File: config.mk
export PLATFORM = asap7
export DESIGN_NAME = regfile_wb_scoreboard
export DESIGN_NICKNAME = d
export VERILOG_FILES = /design/src/rtl/regfile_wb_scoreboard_pkg.sv /design/src/rtl/regfile_wb_scoreboard_sb_counter.sv /design/src/rtl/regfile_wb_scoreboard.sv
export SDC_FILE = /design/constraint.sdc
export NUM_CORES = 2
export LEC_CHECK = 0
export BUFFER_PORTS_ARGS = -buffer_cell BUFx2_ASAP7_75t_R
export CORE_MARGIN = 2.5
export CORE_UTILIZATION = 50
export CORNER = BC
export CTS_BUF_LIST = BUFx8_ASAP7_75t_R
export CTS_CLUSTER_DIAMETER = 50
export DETAILED_ROUTE_END_ITERATION = 7
export GPL_TIMING_DRIVEN = 0
export PLACE_DENSITY = 0.69
export REMOVE_ABC_BUFFERS = 1
export SLEW_MARGIN = 20
export SYNTH_ARGS = -nofsm -noshare
export SYNTH_HDL_FRONTEND = slang
export SYNTH_HIERARCHICAL = 1
export SYNTH_MINIMUM_KEEP_SIZE = 0
export SYNTH_SLANG_ARGS = --single-unit
File: constraint.sdc
# times in ps, capacitances in fF
create_clock -name clk -period 360 [get_ports clk]
set_input_delay 72 -clock clk [delete_from_list [all_inputs] [get_ports clk]]
set_output_delay 72 -clock clk [all_outputs]
set_load 10 [all_outputs]
File: src/rtl/regfile_wb_scoreboard_pkg.sv
// Shared pipeline definitions for the writeback path and the register-file scoreboard.
package regfile_wb_scoreboard_pkg;

    localparam int unsigned REG_ADDR_W = 5;
    localparam int unsigned DATA_W     = 32;
    localparam int unsigned NREGS      = 32;
    localparam int unsigned CNT_W      = 2;

    localparam logic [REG_ADDR_W-1:0] ZERO_REG = '0;
    localparam logic [CNT_W-1:0]      CNT_MAX  = '1;

    // Writeback bundle as produced by the WB stage.
    typedef struct packed {
        logic                  reg_write;
        logic [REG_ADDR_W-1:0] write_reg;
        logic [DATA_W-1:0]     write_data;
    } wb_bundle_t;

endpackage

File: src/rtl/regfile_wb_scoreboard_sb_counter.sv
// Saturating in-flight write counter: one increment and two independent decrements per cycle.
module sb_counter #(
    parameter int unsigned CNT_W = 2
) (
    input  logic             clk,
    input  logic             rst,
    input  logic             inc,
    input  logic             dec_a,
    input  logic             dec_b,
    output logic [CNT_W-1:0] count,
    output logic             nonzero
);

    localparam int unsigned      EW    = CNT_W + 2;
    localparam logic [EW-1:0]    MAX_E = EW'((1 << CNT_W) - 1);

    logic [EW-1:0] up_c;
    logic [EW-1:0] down_c;
    logic [EW-1:0] next_c;

    // Clamp the net delta into [0, max] instead of wrapping.
    always_comb begin
        up_c   = EW'(count) + EW'(inc);
        down_c = EW'(dec_a) + EW'(dec_b);
        next_c = '0;
        if (up_c >= down_c) begin
            next_c = up_c - down_c;
        end
        if (next_c > MAX_E) begin
            next_c = MAX_E;
        end
    end

    always_ff @(posedge clk) begin
        if (rst) begin
            count <= '0;
        end else begin
            count <= CNT_W'(next_c);
        end
    end

    assign nonzero = |count;

`ifndef SYNTHESIS
    always_ff @(posedge clk) begin
        if (!rst) begin
            assert (up_c >= down_c)
                else $error("sb_counter: decrement of an empty counter");
            assert ((up_c < down_c) || ((up_c - down_c) <= MAX_E))
                else $error("sb_counter: increment of a full counter");
        end
    end
`endif

endmodule

File: src/rtl/regfile_wb_scoreboard.sv
// Architectural register file with same-cycle WB bypass and a per-register pending-write scoreboard.
module regfile_wb_scoreboard
    import regfile_wb_scoreboard_pkg::*;
(
    input  logic                  clk,
    input  logic                  rst,
    input  logic                  wb_reg_write,
    input  logic [REG_ADDR_W-1:0] wb_write_reg,
    input  logic [DATA_W-1:0]     wb_write_data,
    input  logic [REG_ADDR_W-1:0] rs_addr,
    input  logic [REG_ADDR_W-1:0] rt_addr,
    input  logic                  rs_used,
    input  logic                  rt_used,
    output logic [DATA_W-1:0]     rs_data,
    output logic [DATA_W-1:0]     rt_data,
    input  logic                  id_issue,
    input  logic                  id_dest_valid,
    input  logic [REG_ADDR_W-1:0] id_dest_reg,
    input  logic                  kill_valid,
    input  logic [REG_ADDR_W-1:0] kill_reg,
    output logic                  stall,
    output logic                  issue_ready
);

    wb_bundle_t        wb;
    logic [DATA_W-1:0] regs [NREGS];
    logic [CNT_W-1:0]  cnt  [NREGS];
    logic [NREGS-1:0]  nz;
    logic              dest_full_c;

    assign wb = '{reg_write: wb_reg_write, write_reg: wb_write_reg, write_data: wb_write_data};

    always_ff @(posedge clk) begin
        if (rst) begin
            for (int i = 0; i < int'(NREGS); i++) begin
                regs[i] <= '0;
            end
        end else if (wb.reg_write && (wb.write_reg != ZERO_REG)) begin
            regs[wb.write_reg] <= wb.write_data;
        end
    end

    assign cnt[0] = '0;
    assign nz[0]  = 1'b0;

    for (genvar r = 1; r < int'(NREGS); r++) begin : g_cnt
        sb_counter #(
            .CNT_W (CNT_W)
        ) u_cnt (
            .clk     (clk),
            .rst     (rst),
            .inc     (id_issue && id_dest_valid && (id_dest_reg == REG_ADDR_W'(r))),
            .dec_a   (wb.reg_write && (wb.write_reg == REG_ADDR_W'(r))),
            .dec_b   (kill_valid && (kill_reg == REG_ADDR_W'(r))),
            .count   (cnt[r]),
            .nonzero (nz[r])
        );
    end

    function automatic logic wb_hits(input logic [REG_ADDR_W-1:0] a);
        return wb.reg_write && (wb.write_reg == a);
    endfunction

    function automatic logic [DATA_W-1:0] read_port(input logic [REG_ADDR_W-1:0] a);
        if (a == ZERO_REG) begin
            return '0;
        end
        return wb_hits(a) ? wb.write_data : regs[a];
    endfunction

    // A lone pending write retired by this cycle's WB is covered by the bypass.
    function automatic logic busy(input logic [REG_ADDR_W-1:0] a);
        return (a != ZERO_REG) && nz[a] && ((cnt[a] != CNT_W'(1)) || !wb_hits(a));
    endfunction

    always_comb begin
        rs_data     = read_port(rs_addr);
        rt_data     = read_port(rt_addr);
        dest_full_c = id_dest_valid && (id_dest_reg != ZERO_REG) &&
                      (cnt[id_dest_reg] == CNT_MAX) && !wb_hits(id_dest_reg);
        issue_ready = 1'b1;
        stall       = 1'b0;
        if (!rst) begin
            issue_ready = !dest_full_c;
            stall       = (rs_used && busy(rs_addr)) || (rt_used && busy(rt_addr)) || dest_full_c;
        end
    end

endmodule

==> metrics.yaml <==
global_routing:
  top_usage_layer: "M2"
  grt_pass1_wl_um: 47300
  first_global_vias: 73500
  grt_max_degree: 92
  overflow: 0
  m2_usage_pct: 33.1
  gr-usage-m4_pct: 5.96
  grt_usage_pct: 15.3
  grtUsagem3_pct: 30.7
finish:
  multi_input_area_um2: 627
  fin_nets: 8806
  utilization_pct: 56.0
  drive_gt1_share_pct: 37.7
  post-route-cell-area_mm2: 0.00115
  syn2layout_area_growth_pct: 10.9
  layout.cells.non_filler: 9225
  n_fill_cell: 9907
  antenna_cells: 0
  layout.area.seq_um2: 307
sta:
  worstMarginPinSlew_ps: 243
  setup_viol: 128
  rsz0062_at_grt: "true"
  max_freq_ghz: 2.04
  fin_crit_ps: 491
  skew_ps: 5.54
  maxSlewViolCount: 0
  slew_headroom_pct: 24.0
  worst_slack_ps: -131
  fin_crit_sh_pct: 136
  finalHoldViolations: 0
clock_network:
  cts_sinks: 1054
  clkTransAtPathRegs_ps: 11
  cts_tree: "built"
  numCtsBuffers: 130
  clockBufferDepth: 3
  root_buffer: "BUFx8"
  h-tree-depth: 4
  insertion_delay_ps: 84
  cts_hold_buf: 0
detailed_routing:
  via_per_inst: 9.73
  postRouteAntennaNets: 0
  post_drt_wl_per_cell_um: 3.82
  firstDrtPassIters: 6
  vias: 89800
  drtIter0Drc: 2570
  drc: 0
  drt_wl_total_um: 35200
status:
  status: "complete, but fails checks"
  violations: "setup timing"
placement:
  dpl_cell_area_mm2: 0.00104
  placed_cells: 8609
  place_congestion: 0.571
  portBuffers: 130
  dp_hpwl_um: 18200
critical_path:
  crit_path_end_kind: "output port"
  startpoint: "rt_addr[0]"
  cp_data_required_time_ps: 288
  start_kind: "input pin"
  cp_max_fo: 42
  worst-setup-path-type: "input pin to output port"
  crit_arrival_ps: 419
  crit-reg2reg-launch: "g_cnt[3].u_cnt/count[0]"
floorplan:
  fp.dieArea_mm2: 0.00255
  start_util_pct: 50.5
  fp.dieW_um: 50.5
  die_h_um: 50.5
  io_pins: 131
  design.core.area_mm2: 0.00205
  rows: 167
job:
  drv_cap: 0
synth:
  synth_area_mm2: 0.00103
  synth_top_flop_cell: "DFFHQNx1"
  synthArstFlopShare_pct: 0
  syn_avg_cell_area_um2: 0.118
  ys_seq_area_share_pct: 29.7
  synth_top_area_cell: "DFFHQNx1"
  ys_seq_elements: 1054
  synth_cell_type_count: 39
  synth_common_cells: "1223 x OA211x2, 1141 x NAND2x1, 1054 x DFFHQNx1"
  yosysTopAreaCellShare_pct: 29.7
  synthCells: 8805
  ys_top_cells_by_area: "DFFHQNx1 30%, OA211x2 14%, NAND2x1 9.6%, OAI21x1 8.7%, OA21x2 8.1%"
  yosysMostFrequentCell: "OA211x2"
  yosys_warnings: 63
power_and_ir_drop:
  leakagePower_nw: 887
  ir_worst_vdd_mv: 4.13
  p_per_area_mw_per_mm2: 9370
hold_path:
  worstHoldStart: "rst"
  min_path_type: "input pin to flop"
## registers in the layout (all words and copies together), names as in the netlist
signal and count:
g_cnt.u_cnt/count 62, regs 992
## metrics by stage
step	hold WS (ps)	TNS, ps	setup WS, ps	power (mW)
floorplan	44.9	-182479	-279	5.90
global placement	46.0	-4253970	-4789	8.44
detailed placement	46.1	-139253	-357	6.63
CTS	7.38	-4515	-104	10.6
finish	25.5	-6320	-131	10.8
global route	20.8	-5783	-125	10.9
## cells in the final DEF, fill, tap and decap left out, drive strengths merged, types with 2 or more instances in the layout
cell	netlist	layout
OAI21	776	776
AO31	2	2
INV	845	911
NAND2	1147	1149
AND2	160	166
OR5	2	2
AO21	359	359
AOI22	2	2
OA21	817	817
FA	31	31
AOI21	4	4
AND5	68	68
OR2	48	50
CKINVDC	0	6
XOR2	64	64
NOR3	32	32
OR3	611	611
XNOR2	39	39
BUF	911	828
AND4	65	65
AO32	22	22
AO211	32	32
AO22	10	10
DFFHQN	1054	1054
OA211	1223	1224
NOR2	107	107
OR4	9	11
AND3	315	315
AOI211	2	2
AO221	45	45
## per-layer routing
| layer | up-vias | wire length, um |
|---|---|---|
| M7 | - | 54 |
| M6 | 18 | 45 |
| M5 | 58 | 1670 |
| M4 | 1177 | 6420 |
| M3 | 9002 | 16500 |
| M2 | 49100 | 10500 |
| M1 | 30400 | - |
## worst paths after layout
kind,end,slack (ps),depth (start not counted)
max reg2reg,g_cnt[3].u_cnt/count[1],127,6
min reg2reg,regs[24][9],46,2
min,regs[27][1],26,3
max,rt_data[24],-131,14
## kinds of logic (layout without fill, tap and decap cells)
logic type	after synthesis	after routing	share of synthesized area (%)
and+or+nand+nor	2564	2576	22.3
buffers and inverters	1756	1745	10.2
AOI/OAI and AO/OA	3297	3298	35.6
DFF	1054	1054	29.7
adders and majority gates	31	31	0.612
xor gates and xnor gates	103	103	1.68
## critical path, cell delays in order
cell and delay [ps]:
BUFx12f 10, BUFx16f 14, BUFx16f 14, BUFx3 13
BUFx3 21, BUFx16f 27, OA211x2 61, AO21x1 17
OA21x2 16, AO32x1 24, OA21x2 18, AO22x1 18
AND2x2 16, BUFx6f 17
## what timing repair did
action / 4_1_cts / 5_1_grt
setup buffers: 140 / 95
setup endpoints to repair: 739 / 832
cloned: 133 / 42
pin swaps: 226 / 172
resized for setup: 531 / 165
## final cells by class
class	count	share of cell area, %
multi-input combinational	6008	54.7
sequential	1054	26.8
timing repair buffer	666	11.1
inverter	845	3.48
clock buffer	162	2.47
tap	418	1.06
clock inverter	67	0.329
timing repair inverter	5	0.0483
## power breakdown
part	switching [mW]	internal, mW	leakage [nW]
clock network	1.76	2.08	26.5
registers	0.0557	4.51	174
logic	1.26	1.10	687
total	3.07	7.68	887
No activity file was read; power rests on OpenSTA's default activity.
